**config.mk**
```make
export PLATFORM = ihp-sg13g2
export DESIGN_NAME = wb_rr_arbiter_flat
export DESIGN_NICKNAME = d
export VERILOG_FILES = /design/src/rtl/wb_rr_arbiter_pkg.sv /design/src/rtl/wb_rr_arbiter_if.sv /design/src/rtl/wb_rr_arbiter_rr_pick.sv /design/src/rtl/wb_rr_arbiter.sv /design/src/flat_wrapper.sv
export SDC_FILE = /design/constraint.sdc
export NUM_CORES = 1
export LEC_CHECK = 0
export BUFFER_PORTS_ARGS = -buffer_cell sg13g2_buf_4
export CORE_AREA = 20 20 257 260
export CTS_CLUSTER_SIZE = 6
export DETAILED_ROUTE_END_ITERATION = 16
export DIE_AREA = 0 0 277 280
export HOLD_SLACK_MARGIN = 0.12
export PLACE_DENSITY = 0.43
export SLEW_MARGIN = 20
export SYNTH_ARGS = -nofsm -noshare
export SYNTH_HDL_FRONTEND = slang
export SYNTH_SLANG_ARGS = --single-unit
export TNS_END_PERCENT = 5
```
**constraint.sdc**
```tcl
create_clock -name clk -period 0.9 [get_ports clk]
set_clock_uncertainty 0.15 [all_clocks]
set_input_delay 0.045 -clock clk [delete_from_list [all_inputs] [get_ports clk]]
set_output_delay 0.045 -clock clk [all_outputs]
set_load 0.05 [all_outputs]
```
**src/rtl/wb_rr_arbiter_pkg.sv**
```systemverilog
// wb_arb_pkg: shared state encoding and sizing helpers for the round-robin Wishbone arbiter
package wb_arb_pkg;
  typedef enum logic {ARB_IDLE = 1'b0, ARB_GRANTED = 1'b1} arb_state_e;
  function automatic int sel_width(input int data_width, input int granularity);
    return data_width / granularity;
  endfunction
  function automatic int idx_width(input int n);
    return (n <= 2) ? 1 : $clog2(n);
  endfunction
endpackage

```
**src/rtl/wb_rr_arbiter_if.sv**
```systemverilog
// wb_rr_arbiter_if: bundled master-side and slave-side Wishbone signals of the arbiter
interface wb_rr_arbiter_if
  import wb_arb_pkg::*;
#(
  parameter int NUM_MASTERS = 2,
  parameter int DATA_WIDTH  = 128,
  parameter int ADDR_WIDTH  = 32,
  parameter int GRANULARITY = 8
);
  localparam int SW = sel_width(DATA_WIDTH, GRANULARITY);
  logic [NUM_MASTERS*ADDR_WIDTH-1:0] m_adr_i;
  logic [NUM_MASTERS*DATA_WIDTH-1:0] m_dat_i;
  logic [NUM_MASTERS*SW-1:0]         m_sel_i;
  logic [NUM_MASTERS-1:0]            m_we_i;
  logic [NUM_MASTERS-1:0]            m_stb_i;
  logic [NUM_MASTERS-1:0]            m_cyc_i;
  logic [DATA_WIDTH-1:0]             m_dat_o;
  logic [NUM_MASTERS-1:0]            m_ack_o;
  logic [NUM_MASTERS-1:0]            m_err_o;
  logic [NUM_MASTERS-1:0]            m_rty_o;
  logic [ADDR_WIDTH-1:0]             s_adr_o;
  logic [DATA_WIDTH-1:0]             s_dat_o;
  logic [SW-1:0]                     s_sel_o;
  logic                              s_we_o;
  logic                              s_stb_o;
  logic                              s_cyc_o;
  logic [DATA_WIDTH-1:0]             s_dat_i;
  logic                              s_ack_i;
  logic                              s_err_i;
  logic                              s_rty_i;
  // slave: the arbiter's view (slave to the masters, driver of the shared bus)
  modport slave (
    input  m_adr_i, m_dat_i, m_sel_i, m_we_i, m_stb_i, m_cyc_i,
    output m_dat_o, m_ack_o, m_err_o, m_rty_o,
    output s_adr_o, s_dat_o, s_sel_o, s_we_o, s_stb_o, s_cyc_o,
    input  s_dat_i, s_ack_i, s_err_i, s_rty_i
  );
  // master: the environment's view (requesting masters plus the shared slave)
  modport master (
    output m_adr_i, m_dat_i, m_sel_i, m_we_i, m_stb_i, m_cyc_i,
    input  m_dat_o, m_ack_o, m_err_o, m_rty_o,
    input  s_adr_o, s_dat_o, s_sel_o, s_we_o, s_stb_o, s_cyc_o,
    output s_dat_i, s_ack_i, s_err_i, s_rty_i
  );
endinterface

```
**src/rtl/wb_rr_arbiter_rr_pick.sv**
```systemverilog
// rr_pick: rotating-priority picker, first request found after index last_i wins
module rr_pick #(
  parameter int N  = 2,
  parameter int IW = 1
) (
  input  logic [N-1:0]  req_i,
  input  logic [IW-1:0] last_i,
  output logic [N-1:0]  win_oh_o,
  output logic [IW-1:0] win_idx_o
);
  logic [IW-1:0] idx;
  logic          found;
  always_comb begin
    win_oh_o  = '0;
    win_idx_o = '0;
    found     = 1'b0;
    idx       = '0;
    for (int i = 1; i <= N; i++) begin
      idx = IW'((int'(last_i) + i) % N);
      if (!found && req_i[idx]) begin
        found         = 1'b1;
        win_oh_o[idx] = 1'b1;
        win_idx_o     = idx;
      end
    end
  end
endmodule

```
**src/rtl/wb_rr_arbiter.sv**
```systemverilog
// wb_rr_arbiter: cyc-locked round-robin Wishbone B4 arbiter for one shared slave.
// Optional watchdog error on a stalled slave when WB_ARB_TIMEOUT_EN is defined.
module wb_rr_arbiter
  import wb_arb_pkg::*;
#(
  parameter int NUM_MASTERS    = 2,
  parameter int DATA_WIDTH     = 128,
  parameter int ADDR_WIDTH     = 32,
  parameter int GRANULARITY    = 8,
  parameter int TIMEOUT_CYCLES = 64
) (
  input  logic                   clk,
  input  logic                   rst,
  wb_rr_arbiter_if.slave         bus,
  output logic [NUM_MASTERS-1:0] grant_o
);
  localparam int SW = sel_width(DATA_WIDTH, GRANULARITY);
  localparam int IW = idx_width(NUM_MASTERS);
  if (NUM_MASTERS < 2 || NUM_MASTERS > 8 || TIMEOUT_CYCLES < 2) begin : g_bad_cfg
    $error("wb_rr_arbiter: unsupported parameter set");
  end
  arb_state_e             state_q, state_d;
  logic [NUM_MASTERS-1:0] grant_q, grant_d;
  logic [IW-1:0]          last_q, last_d;
  logic [IW-1:0]          gidx_q, gidx_d;
  logic [NUM_MASTERS-1:0] win_oh;
  logic [IW-1:0]          win_idx;
  logic                   granted, stb_raw, resp, to_fire;
  logic [ADDR_WIDTH-1:0]  adr_a [NUM_MASTERS];
  logic [DATA_WIDTH-1:0]  dat_a [NUM_MASTERS];
  logic [SW-1:0]          sel_a [NUM_MASTERS];
  genvar k;
  for (k = 0; k < NUM_MASTERS; k++) begin : g_unpack
    assign adr_a[k] = bus.m_adr_i[k*ADDR_WIDTH +: ADDR_WIDTH];
    assign dat_a[k] = bus.m_dat_i[k*DATA_WIDTH +: DATA_WIDTH];
    assign sel_a[k] = bus.m_sel_i[k*SW +: SW];
  end
  rr_pick #(.N(NUM_MASTERS), .IW(IW)) u_pick (
    .req_i     (bus.m_cyc_i),
    .last_i    (last_q),
    .win_oh_o  (win_oh),
    .win_idx_o (win_idx)
  );
  assign granted = state_q == ARB_GRANTED;
  assign stb_raw = granted && bus.m_stb_i[gidx_q];
  assign resp    = bus.s_ack_i || bus.s_err_i || bus.s_rty_i;
  always_comb begin
    state_d = state_q;
    grant_d = grant_q;
    last_d  = last_q;
    gidx_d  = gidx_q;
    if (!granted && |bus.m_cyc_i) begin
      state_d = ARB_GRANTED;
      grant_d = win_oh;
      gidx_d  = win_idx;
    end else if (granted && !bus.m_cyc_i[gidx_q]) begin
      state_d = ARB_IDLE;
      grant_d = '0;
      last_d  = gidx_q;
    end
  end
  always_ff @(posedge clk) begin
    state_q <= !rst ? ARB_IDLE : state_d;
    grant_q <= !rst ? '0 : grant_d;
    last_q  <= !rst ? IW'(NUM_MASTERS - 1) : last_d;
    gidx_q  <= !rst ? '0 : gidx_d;
  end
`ifdef WB_ARB_TIMEOUT_EN
  localparam int CW = ($clog2(TIMEOUT_CYCLES) > 8) ? $clog2(TIMEOUT_CYCLES) : 8;
  logic [CW-1:0] cnt_q, cnt_d;
  // counts stalled strobe cycles; the watchdog answers for the slave but keeps the grant
  assign to_fire = stb_raw && !resp && cnt_q == CW'(TIMEOUT_CYCLES - 1);
  assign cnt_d   = (!granted || resp || to_fire) ? '0 : stb_raw ? cnt_q + CW'(1) : cnt_q;
  always_ff @(posedge clk) begin
    cnt_q <= !rst ? '0 : cnt_d;
  end
`else
  assign to_fire = 1'b0;
`endif
  assign grant_o     = grant_q;
  assign bus.m_dat_o = bus.s_dat_i;
  assign bus.m_ack_o = grant_q & {NUM_MASTERS{bus.s_ack_i}};
  assign bus.m_err_o = grant_q & {NUM_MASTERS{bus.s_err_i || to_fire}};
  assign bus.m_rty_o = grant_q & {NUM_MASTERS{bus.s_rty_i}};
  assign bus.s_adr_o = granted ? adr_a[gidx_q] : '0;
  assign bus.s_dat_o = granted ? dat_a[gidx_q] : '0;
  assign bus.s_sel_o = granted ? sel_a[gidx_q] : '0;
  assign bus.s_we_o  = granted && bus.m_we_i[gidx_q];
  assign bus.s_stb_o = stb_raw && !to_fire;
  assign bus.s_cyc_o = granted && bus.m_cyc_i[gidx_q];
endmodule

```
**src/flat_wrapper.sv**
```systemverilog
// flat-port wrapper written by rule: the top's interface ports become plain ports
module wb_rr_arbiter_flat import wb_arb_pkg::*;
#(
  parameter int NUM_MASTERS    = 2,
  parameter int DATA_WIDTH     = 128,
  parameter int ADDR_WIDTH     = 32,
  parameter int GRANULARITY    = 8,
  parameter int TIMEOUT_CYCLES = 64
)
  (clk, rst, grant_o, bus_m_adr_i, bus_m_dat_i, bus_m_sel_i, bus_m_we_i, bus_m_stb_i, bus_m_cyc_i, bus_m_dat_o, bus_m_ack_o, bus_m_err_o, bus_m_rty_o, bus_s_adr_o, bus_s_dat_o, bus_s_sel_o, bus_s_we_o, bus_s_stb_o, bus_s_cyc_o, bus_s_dat_i, bus_s_ack_i, bus_s_err_i, bus_s_rty_i);
  wb_rr_arbiter_if #(.NUM_MASTERS(NUM_MASTERS), .DATA_WIDTH(DATA_WIDTH), .ADDR_WIDTH(ADDR_WIDTH), .GRANULARITY(GRANULARITY)) bus_i ();
  input  logic clk;
  input  logic rst;
  output logic [NUM_MASTERS-1:0] grant_o;
  input wire logic [$bits(bus_i.m_adr_i)-1:0] bus_m_adr_i;
  input wire logic [$bits(bus_i.m_dat_i)-1:0] bus_m_dat_i;
  input wire logic [$bits(bus_i.m_sel_i)-1:0] bus_m_sel_i;
  input wire logic [$bits(bus_i.m_we_i)-1:0] bus_m_we_i;
  input wire logic [$bits(bus_i.m_stb_i)-1:0] bus_m_stb_i;
  input wire logic [$bits(bus_i.m_cyc_i)-1:0] bus_m_cyc_i;
  output wire logic [$bits(bus_i.m_dat_o)-1:0] bus_m_dat_o;
  output wire logic [$bits(bus_i.m_ack_o)-1:0] bus_m_ack_o;
  output wire logic [$bits(bus_i.m_err_o)-1:0] bus_m_err_o;
  output wire logic [$bits(bus_i.m_rty_o)-1:0] bus_m_rty_o;
  output wire logic [$bits(bus_i.s_adr_o)-1:0] bus_s_adr_o;
  output wire logic [$bits(bus_i.s_dat_o)-1:0] bus_s_dat_o;
  output wire logic [$bits(bus_i.s_sel_o)-1:0] bus_s_sel_o;
  output wire logic [$bits(bus_i.s_we_o)-1:0] bus_s_we_o;
  output wire logic [$bits(bus_i.s_stb_o)-1:0] bus_s_stb_o;
  output wire logic [$bits(bus_i.s_cyc_o)-1:0] bus_s_cyc_o;
  input wire logic [$bits(bus_i.s_dat_i)-1:0] bus_s_dat_i;
  input wire logic [$bits(bus_i.s_ack_i)-1:0] bus_s_ack_i;
  input wire logic [$bits(bus_i.s_err_i)-1:0] bus_s_err_i;
  input wire logic [$bits(bus_i.s_rty_i)-1:0] bus_s_rty_i;
  assign bus_i.m_adr_i = bus_m_adr_i;
  assign bus_i.m_dat_i = bus_m_dat_i;
  assign bus_i.m_sel_i = bus_m_sel_i;
  assign bus_i.m_we_i = bus_m_we_i;
  assign bus_i.m_stb_i = bus_m_stb_i;
  assign bus_i.m_cyc_i = bus_m_cyc_i;
  assign bus_m_dat_o = bus_i.m_dat_o;
  assign bus_m_ack_o = bus_i.m_ack_o;
  assign bus_m_err_o = bus_i.m_err_o;
  assign bus_m_rty_o = bus_i.m_rty_o;
  assign bus_s_adr_o = bus_i.s_adr_o;
  assign bus_s_dat_o = bus_i.s_dat_o;
  assign bus_s_sel_o = bus_i.s_sel_o;
  assign bus_s_we_o = bus_i.s_we_o;
  assign bus_s_stb_o = bus_i.s_stb_o;
  assign bus_s_cyc_o = bus_i.s_cyc_o;
  assign bus_i.s_dat_i = bus_s_dat_i;
  assign bus_i.s_ack_i = bus_s_ack_i;
  assign bus_i.s_err_i = bus_s_err_i;
  assign bus_i.s_rty_i = bus_s_rty_i;
  wb_rr_arbiter #(.NUM_MASTERS(NUM_MASTERS), .DATA_WIDTH(DATA_WIDTH), .ADDR_WIDTH(ADDR_WIDTH), .GRANULARITY(GRANULARITY), .TIMEOUT_CYCLES(TIMEOUT_CYCLES)) u_core (.clk(clk), .rst(rst), .bus(bus_i), .grant_o(grant_o));
endmodule
```
# Word-level counts from Yosys, hierarchy flattened
# Cells that the tools add are included.
# W data, S select, Z words.
[op_classes] addsub=2 n_mul=0 n_div=0 order_cmp=6 eq_ne=0 n_shift=0 n_mux=35 n_bitwise=6 n_reduce_logical=14
[ops] operator="$mux W128" count=4
[ops] operator="$mux W32" count=4
[ops] operator="$mux W16" count=4
[ops] operator="$mux W1" count=17
[ops] operator="$logic_and A1 B1 Y1" count=8
[ops] operator="$mux W2" count=4
[ops] operator="$and A2 B2 Y2" count=3
[ops] operator="$lt A1 B2 Y1 const B" count=3
[ops] operator="$logic_not A1 Y1" count=3
[ops] operator="$add A1 B1 Y1 const B" count=2
[ops] operator="$demux W1 S1" count=2
[ops] operator="$ge A1 B1 Y1 const B" count=2
[ops] operator="$ge A2 B2 Y1 const B" count=1
[ops] operator="$not A1 Y2" count=1
[ops] operator="$or A2 B2 Y2" count=1
[ops] operator="$reduce_and A2 Y1" count=1
[ops] operator="$reduce_bool A2 Y1" count=1
[ops] operator="$reduce_or A2 Y1" count=1
[ops] operator="$not A1 Y1" count=1
[totals] register_bits=5 latchBits=0 ram_bits=0 rom_bits=0 input_bits=491 out_inout_bits=315 wordCells=67 mem_count=0

# Depth between registers and ports, before layout
# Gate-level depths: netlist of run 1.
[depth] word_depth=9 mapped_depth=5 depth_no_buf=3

# By module
# Synthesis of run 1 repeated with hierarchy kept, for this count alone.
[hier_totals] cells_unflattened=764 hier_area_um2=7990.6
[by_module_without_submodules] mod="wb_rr_arbiter" n_inst=1 cells_each=759 area_each_um2=7950.7 seq_area_each_um2=244.9
[by_module_without_submodules] mod="rr_pick" n_inst=1 cells_each=5 area_each_um2=39.9 seq_area_each_um2=0.0

# Least setup slack after synthesis of run 1
# Ideal clock, no wire load.
[synth_timing] path_kind="register -> output" from="reg u_core.gidx_q" to="out bus_s_dat_o[100]" arrival_ps=788 path_slack_ps=-83 stages_incl_launch_ff=6 path_cell_list="dfrbpq_1 > buf_16 > buf_16 > buf_8 > mux2_1 > and2_1"
[synth_between] elab_chain_len=5
[synth_lines] item="start: declaration" line_no="wb_rr_arbiter.sv:25" source="logic [IW-1:0] gidx_q, gidx_d;"
[synth_lines] item="start signal: assignment" line_no="wb_rr_arbiter.sv:66" source="gidx_q <= !rst ? '0 : gidx_d;"
[synth_lines] item="$not A1 Y2 (not written as such)" line_no="wb_rr_arbiter.sv:86" source="assign bus.s_dat_o = granted ? dat_a[gidx_q] : '0;"
[synth_lines] item="$mux W128 (not written as such) (3 in series)" line_no="wb_rr_arbiter.sv:86"
[synth_lines] item="$mux W128" line_no="wb_rr_arbiter.sv:86"
[synth_lines] item="end: declaration" line_no="flat_wrapper.sv:26" source="output wire logic [$bits(bus_i.s_dat_o)-1:0] bus_s_dat_o;"
# No other way between the ends. The select of a mux whose other input is x is not followed.

# Worst setup path in the final report of run 1
[layout_timing] from="reg u_core.gidx_q" to="out bus_s_dat_o[45]"
# The elaborated chain is that of the path after synthesis.

==> results_dict.tcl, run 1 <==
set metrics [dict create \
    status "finished with violations" \
    violations "negative setup slack" \
    dp.cells 1032 \
    drt-pass1-iter-count 4 \
    grt_pass1_wl_mm 63.7 \
    first_global_vias 6263 \
    achievable-frequency_mhz 856 \
    wl_per_cell_microns 41.8 \
    final_cell_mix "buf_4 (493), mux2_1 (178), and2_1 (169)" \
    synthesis.area_sq_mm 0.00696 \
    drv_fanout 0 \
    vias 5537 \
    cts_tree "built" \
    cap_violations 0 \
    ant_nets 0 \
    die_w_microns 277 \
    wirelength_mm 49.1 \
    synth_cells 564 \
    grt_max_degree 9 \
    ff2ff_setup_slack_ns -0.19 \
    nWellTaps 0 \
    antenna_found_initial 0 \
    placementRows 62 \
    worstSkewPairLatency_ns 0.12 \
    final_common_cell "buf_4" \
    start_kind "flop" \
    place_hpwl_mm 38.0 \
    min_path_type "in2out" \
    leakage_nw 2600 \
    fin_util_pct 32.4 \
    clockBufferDepth 2 \
    max-slew-margin-rel_pct 89.2 \
    fin_crit_ns 1.17 \
    clock-sinks 5 \
    cts_buffers 3 \
    fin_cells 1176 \
    ys_warn_count 1 \
    worstPathArrival_ns 0.97 \
    ys_ff_latch 5 \
    htree_levels 1 \
    period_share_pct 130 \
    setup.worst_path.end_class "output pin" \
    antenna_cells 0 \
    grt_usage_pct 7.72 \
    finalPower_w 0.00587 \
    port-buffer-count 549 \
    n_fill_cell 3627 \
    drive_gt1_share_pct 54.3 \
    power_density_mw_per_mm2 327 \
    syn_area_per_cell_sq_um 12.3 \
    die_height_microns 280 \
    rsz0062_at_grt "yes" \
    gp_congestion 0.657 \
    die-area_sq_mm 0.0776 \
    path_clk_slew_ns 0.02 \
    layout.nets 1668 \
    setup_violations 183 \
    tightest_slew_ns 0.271 \
    viasPerCell 4.71 \
    cp.required_ns 0.70 \
    post-route-worst-setup-slack_ns -0.268 \
    syn_to_final_growth_pct 158 \
    cts_root_buf "buf_8" \
    final-hold-violation-count 0 \
    synth_cell_types 19 \
    coreArea_sq_mm 0.0555 \
    drv_slew 0 \
    initialDrtViolationCount 180 \
    drc_errors 0 \
    crit_fanout 8 \
    start_util_pct 12.5 \
    criticalPathCategory "reg2out" \
    overflow 0 \
    ir_worst_vdd_v 0.00791 \
    ys_seq_area_share_pct 3.52 \
    io_pins 806 \
]
==> state kept, by name, summed over array words and instances, names as in the netlist <==
| signal | cells |
|---|---|
| u_core.last_q | 1 |
| u_core.grant_o | 2 |
| u_core.granted | 1 |
| u_core.gidx_q | 1 |
==> per-layer routing <==
| metal | part of all wire (%) | global-route usage [%] | wire, microns | vias up |
|---|---|---|---|---|
| Metal2 | 51 | 17.9 | 25200 | 2549 |
| Metal4 | 0.62 | 0.0561 | 306 | 2 |
| Metal1 | - | - | - | 2946 |
| Metal3 | 48 | 13.4 | 23600 | 40 |
| Metal5 | 0.012 | 0 | 6 | - |
==> logic make-up after synthesis <==
kind of cell | Yosys count | synth area share, %
muxes | 179 | 46.7
other | 1 | 0.104
DFF | 5 | 3.52
buffers and inverters | 173 | 22.9
AOI/OAI and AO/OA | 10 | 1.38
and+or+nand+nor | 196 | 25.4
==> layout make-up <==
class                           instances  area [sq um]  area share, %
Clock buffer                            3          70.8          0.394
Timing Repair Buffer                  774         12400           69.2
Inverter                                3          16.3         0.0909
Sequential cell                         5           250           1.39
Clock inverter                          1          5.44         0.0303
Tie cell                                5          36.3          0.202
Multi-Input combinational cell        385          5150           28.7
==> stage by stage <==
step                      hold WS, ns  setup WS [ns]  setup TNS (ns)  area (sq um)
after floorplan               -0.0396        -0.0686           -7.93          7010
after global placement        -0.0598         -0.182          -20.89         14800
after detailed placement      -0.0598         -0.197          -22.72         14800
after CTS                       0.172         -0.301          -45.64         17700
after global routing            0.177         -0.360          -54.11         18000
final                           0.169         -0.268          -40.96         18000
==> cells in the mapped netlist (all sizes together) <==
cell type | number | share of area (%)
a22oi | 3 | 0.47
nand3 | 2 | 0.26
mux2 | 179 | 47
nand2 | 1 | 0.10
and2 | 185 | 24
nor2b | 2 | 0.26
o21ai | 2 | 0.26
buf | 170 | 23
a21oi | 5 | 0.65
dfrbpq | 5 | 3.5
nand2b | 3 | 0.39
tiehi | 1 | 0.10
inv | 3 | 0.23
nor2 | 3 | 0.31
==> timing repair <==
item	4_1_cts	5_1_grt
cloned	0	0
endpoints found under the hold margin	133	0
resized for setup	77	24
hold buffers	132	0
pin swaps	9	10
setup endpoints to repair	187	186
setup buffers	3	5
==> path summary, 6_finish.rpt <==
kind                       end           from  cells past startpoint
max            bus_s_dat_o[45]  u_core.gidx_q                      6
min             bus_m_rty_o[1]    bus_s_rty_i                      3
max reg2reg  u_core.grant_o[0]  u_core.gidx_q                      6
min reg2reg      u_core.last_q  u_core.last_q                      2
==> power by group <==
part,internal [W],switching [W]
Sequential,0.000324,0.0000200
Combinational,0.00279,0.00240
Clock,0.000247,0.0000817
==> critical path, cell delays in order (launching register included) <==
cell	delay [ns]
dfrbpq_2	0.22
buf_8	0.10
buf_16	0.08
buf_16	0.08
mux2_1	0.15
and2_1	0.10
buf_4	0.12
No activity file was read; power rests on OpenSTA's default activity.
==> inputs of run 2 (changes only) <==
--- a/config.mk
+++ b/config.mk
@@ -7,11 +7,13 @@
 export LEC_CHECK = 0
 export BUFFER_PORTS_ARGS = -buffer_cell sg13g2_buf_4
 export CORE_AREA = 20 20 257 260
+export CTS_BUF_LIST = sg13g2_buf_4
 export CTS_CLUSTER_SIZE = 6
 export DETAILED_ROUTE_END_ITERATION = 16
 export DIE_AREA = 0 0 277 280
 export HOLD_SLACK_MARGIN = 0.12
 export PLACE_DENSITY = 0.43
+export SKIP_LAST_GASP = 1
 export SLEW_MARGIN = 20
 export SYNTH_ARGS = -nofsm -noshare
 export SYNTH_HDL_FRONTEND = slang
==> results_dict.tcl, run 2 (synthesized netlist as in run 1, its figures left out) <==
set metrics [dict create \
    worstPathArrival_ns 1.03 \
    min_path_type "in2reg" \
    crit_fanout 8 \
    slowest_delay_ns 0.23 \
    fin_crit_ns 1.22 \
    worstSkewPairLatency_ns 0.16 \
    antenna_cells 0 \
    cts_buffers 3 \
    grt_pass1_wl_mm 63.1 \
    cap_violations 0 \
    grt_util_metal4_pct 0.0561 \
    syn_to_final_growth_pct 150 \
    overflow 0 \
    path_clk_slew_ns 0.04 \
    ir_worst_vdd_v 0.00439 \
    ant_nets 0 \
    final-hold-violation-count 0 \
    drt-pass1-iter-count 4 \
    nWellTaps 0 \
    largest_reg_flops 2 \
    grtUsagemetal2_pct 17.6 \
    die-area_sq_mm 0.0776 \
    hold_start "bus_m_cyc_i[1]" \
    wirelength_mm 48.7 \
    startpoint "u_core.gidx_q" \
    path_buf_inv 4 \
    achievable-frequency_mhz 817 \
    drv_fanout 0 \
    cp.required_ns 0.70 \
    leakage_nw 2610 \
    drc_errors 0 \
    start_util_pct 12.5 \
    fin_util_pct 31.4 \
    io_pins 806 \
    wl_per_cell_microns 41.5 \
    cp_cell_sequence "buf_8, buf_4, buf_8, mux2_1, and2_1, buf_4" \
    grt.metal3_usage_pct 13.4 \
    cts_root_buf "buf_4" \
    drv_slew 0 \
    cpMaxStageDelayCell "dfrbpq_2" \
    dp.cells 1032 \
    critical-path-top-delay-family "buffers and inverters" \
    drive_gt1_share_pct 53.4 \
    gp_congestion 0.657 \
    tightest_slew_ns 0.271 \
    grt.busiest_layer "Metal2" \
    rsz0062_at_grt "yes" \
    status "finished with violations" \
    coreArea_sq_mm 0.0555 \
    period_share_pct 136 \
    final_common_cell "buf_4" \
    grt_usage_pct 7.66 \
    r2r_start "u_core.gidx_q" \
    violations "negative setup slack" \
    die_w_microns 277 \
    die_height_microns 280 \
    clockBufferDepth 2 \
    setup.worst_path.end_class "output pin" \
    cts_tree "built" \
    placementRows 62 \
    fin_cells 1174 \
    antenna_found_initial 0 \
    setup_violations 187 \
    vias 5519 \
    first_global_vias 6211 \
    place_hpwl_mm 38.0 \
    htree_levels 1 \
    grt_max_degree 9 \
    initialDrtViolationCount 197 \
    criticalPathCategory "reg2out" \
    power_density_mw_per_mm2 318 \
    layout.nets 1666 \
    metal2_length_mm 24.8 \
    start_kind "flop" \
    max-slew-margin-rel_pct 89.2 \
    post-route-worst-setup-slack_ns -0.324 \
    viasPerCell 4.70 \
    port-buffer-count 549 \
    wl_metal4_microns 227 \
    final_cell_mix "buf_4 (542), mux2_1 (178), and2_1 (173)" \
    clock-sinks 5 \
    wl_metal3_mm 23.7 \
]
==> run 2: repair_timing <==
item / 4_1_cts / 5_1_grt
resized for setup: 22 / 18
pin swaps: 3 / 5
gates cloned: 0 / 0
setup endpoints to repair: 191 / 191
endpoints found under the hold margin: 133 / 0
hold buffers: 131 / 0
setup buffers: 3 / 4
==> run 2: final timing paths <==
path / end / depth (start not counted) / slack, ns
max: bus_s_dat_o[5] / 6 / -0.32
min: u_core.granted / 5 / 0.14
max reg2reg: u_core.grant_o[0] / 6 / -0.22
min reg2reg: u_core.last_q / 2 / 0.20
==> run 2: cell type report <==
| cell class | instances | area, sq um |
|---|---|---|
| sequential | 5 | 247 |
| multi-input combinational | 385 | 5140 |
| inverter | 3 | 16.3 |
| clock inverter | 1 | 5.44 |
| fill | 3656 | 38000 |
| timing repair buffer | 772 | 11900 |
| tie | 5 | 36.3 |
| clock buffer | 3 | 43.5 |
==> run 2: where the power goes <==
part	switching, W	internal, W
logic	0.00237	0.00265
clock network	0.0000690	0.000125
registers	0.0000201	0.000321
==> run 2: worst reg2reg max path: cells and delay by family (launching register included) <==
kind / cells / stage delay [ns]
and+or+nand+nor: 1 / 0.09
muxes: 1 / 0.16
buffers and inverters: 3 / 0.30
DFF: 1 / 0.22
AOI/OAI and AO/OA: 1 / 0.08
==> run 2: per-layer routing <==
metal   part of all wire [%]  vias up
Metal5                 0.027        -
Metal3                    49       38
Metal2                    51     2533
Metal4                  0.47        4
Metal1                     -     2944
==> run 2: metrics by stage <==
step | TNS (ns) | setup slack (ns) | hold WS [ns] | total power, W | instance area [sq um]
final | -49.47 | -0.324 | 0.140 | 0.00555 | 17400
after global routing | -63.73 | -0.390 | 0.168 | 0.00579 | 17400
after CTS | -54.59 | -0.342 | 0.146 | 0.00551 | 17200
after detailed placement | -22.72 | -0.197 | -0.0598 | 0.00435 | 14800
after global placement | -20.89 | -0.182 | -0.0598 | 0.00436 | 14800
after floorplan | -7.93 | -0.0686 | -0.0396 | 0.00298 | 7010
==> inputs of run 3 (changes only) <==
--- a/config.mk
+++ b/config.mk
@@ -6,16 +6,17 @@
 export NUM_CORES = 1
 export LEC_CHECK = 0
 export BUFFER_PORTS_ARGS = -buffer_cell sg13g2_buf_4
-export CORE_AREA = 20 20 257 260
+export CORE_AREA = 20 20 254 257
 export CTS_BUF_LIST = sg13g2_buf_4
 export CTS_CLUSTER_SIZE = 6
 export DETAILED_ROUTE_END_ITERATION = 16
-export DIE_AREA = 0 0 277 280
+export DIE_AREA = 0 0 274 277
 export HOLD_SLACK_MARGIN = 0.12
-export PLACE_DENSITY = 0.43
+export PLACE_DENSITY = 0.46
 export SKIP_LAST_GASP = 1
-export SLEW_MARGIN = 20
+export SLEW_MARGIN = 25
 export SYNTH_ARGS = -nofsm -noshare
 export SYNTH_HDL_FRONTEND = slang
+export SYNTH_HIERARCHICAL = 1
 export SYNTH_SLANG_ARGS = --single-unit
 export TNS_END_PERCENT = 5
==> results_dict.tcl, run 3 <==
set metrics [dict create \
    hold_depth 3 \
    ant_nets 0 \
    drt-pass1-iter-count 4 \
    path_clk_slew_ns 0.03 \
    criticalPathCategory "reg2out" \
    final_cell_mix "buf_4 (503), nand2b_1 (180), nand2_1 (170)" \
    status "finished with violations" \
    htree_levels 1 \
    drv_slew 0 \
    clockBufferDepth 2 \
    synthTopCellsByArea "nand2b_1 (20%), a21oi_2 (18%), nand2_1 (16%)" \
    grt_usage_pct 8.83 \
    worstPathArrival_ns 1.05 \
    layout.nets 1884 \
    cts_tree "built" \
    n_fill_cell 3588 \
    leakage_nw 2420 \
    syn_area_per_cell_sq_um 10.5 \
    placed_area_sq_mm 0.0158 \
    finalSetupTns_ns -51.27 \
    port-buffer-count 549 \
    min_path_type "in2out" \
    coreArea_sq_mm 0.0539 \
    ys_warn_count 5 \
    viasPerCell 4.93 \
    placementRows 61 \
    die_w_microns 274 \
    reg2reg_depth 5 \
    netlist.area_leader.share_pct 20.4 \
    synth_cell_types 22 \
    cap_violations 0 \
    die_height_microns 277 \
    ff2ff_setup_slack_ns -0.16 \
    first_global_vias 7632 \
    clock-sinks 5 \
    syn_to_final_growth_pct 139 \
    cts_root_buf "buf_4" \
    antenna_found_initial 0 \
    wl_per_cell_microns 38.6 \
    io_pins 806 \
    violations "negative setup slack" \
    synth_top_area_cell "nand2b_1" \
    period_share_pct 138 \
    place_hpwl_mm 41.5 \
    ir_worst_vdd_v 0.00406 \
    synthTopCellsByCount "nand2b_1 (180), nand2_1 (178), buf_1 (129)" \
    setup_violations 183 \
    vias 6859 \
    gp_congestion 0.665 \
    die-area_sq_mm 0.0759 \
    start_kind "flop" \
    antenna_cells 0 \
    crit_fanout 8 \
    fin_crit_ns 1.24 \
    start_util_pct 14.8 \
    drive_gt1_share_pct 58.0 \
    synth_cells 764 \
    rsz0062_at_grt "yes" \
    final_common_cell "buf_4" \
    synthesis.area_sq_mm 0.00799 \
    cts_buffers 3 \
    wirelength_mm 53.7 \
    ys_seq_area_share_pct 3.07 \
    worstSkewPairLatency_ns 0.16 \
    grt_max_degree 9 \
    post-route-worst-setup-slack_ns -0.342 \
    ys.flop_type "dfrbpq_1" \
    final_area_sq_mm 0.0191 \
    grt_pass1_wl_mm 72.7 \
    power_density_mw_per_mm2 296 \
    setup.worst_path.end_class "output pin" \
    tightest_slew_ns 0.290 \
    cp.required_ns 0.70 \
    initialDrtViolationCount 298 \
    cp-endpoint "bus_s_adr_o[4]" \
    yosys.cell_count.top_type "nand2b_1" \
    ys_ff_latch 5 \
    drc_errors 0 \
    r2r_end "u_core/grant_o[0]" \
    largest_reg_flops 2 \
    drv_fanout 0 \
    max-slew-margin-rel_pct 88.4 \
    r2r_start "u_core/gidx_q" \
    achievable-frequency_mhz 805 \
    nWellTaps 0 \
    overflow 0 \
    final-hold-violation-count 0 \
    startpoint "u_core/gidx_q" \
]
-- run 3: timing repair --
item / in CTS / in global routing
pin swaps: 29 / 9
setup buffers: 6 / 0
resized for setup: 106 / 13
setup endpoints to repair: 183 / 184
endpoints found under the hold margin: 133 / 0
hold buffers: 131 / 0
-- run 3: how the worst min path moves through the flow --
stage                     slack (ns)         endpoint       startpoint
after floorplan                -0.04    u_core/last_q              rst
after global placement         -0.06  bus_m_dat_o[12]  bus_s_dat_i[12]
after detailed placement       -0.06  bus_m_dat_o[12]  bus_s_dat_i[12]
after CTS                       0.18   bus_m_ack_o[0]      bus_s_ack_i
after global routing            0.19   bus_m_ack_o[0]      bus_s_ack_i
final                           0.18   bus_m_err_o[1]      bus_s_err_i
-- run 3: cell families after synthesis --
logic type             share of synthesized area, %
AND/OR/NAND/NOR                                38.6
buffers and inverters                          29.9
AO/OA/AOI/OAI                                  28.2
flip-flops                                     3.07
multiplexers                                  0.227
other                                        0.0908
-- run 3: area by class of cell --
cell class / instances / area, sq um / share of cell area [%]
clock buffer: 3 / 43.5 / 0.228
clock inverter: 1 / 5.44 / 0.0285
inverter: 4 / 27.2 / 0.142
multi-input combinational: 564 / 5650 / 29.5
sequential: 5 / 247 / 1.29
tie: 5 / 36.3 / 0.190
timing repair buffer: 810 / 13100 / 68.6
-- run 3: critical path: stages, from the launching register on --
cell and delay (ns):
dfrbpq_2 0.23, buf_8 0.11, buf_8 0.09, buf_8 0.07, buf_4 0.08, nand2b_1 0.10, a21oi_2 0.09, buf_8 0.11
-- run 3: report_power, final --
part	internal (W)	switching (W)
logic	0.00254	0.00259
registers	0.000319	0.0000142
clock network	0.000125	0.0000679
total	0.00298	0.00268
-- run 3: through the flow --
stage	cells	util [%]	total power, W	hold WS, ns	worst slack (ns)
2_1_floorplan	768	-	0.00299	-0.0396	-0.105
3_3_place_gp	1246	29.2	0.00422	-0.0598	-0.182
3_5_place_dp	1252	29.3	0.00423	-0.0598	-0.397
4_1_cts	1393	35.3	0.00564	0.177	-0.364
5_1_grt	1392	35.5	0.00592	0.187	-0.412
6_report	1392	35.5	0.00566	0.176	-0.342
-- run 3: metal layers --
metal,global-route usage [%],wire length (microns),up-vias
Metal5,0,0,-
Metal4,0,440,0
Metal3,15.9,26600,59
Metal2,19.8,26700,3235
Metal1,-,-,3565
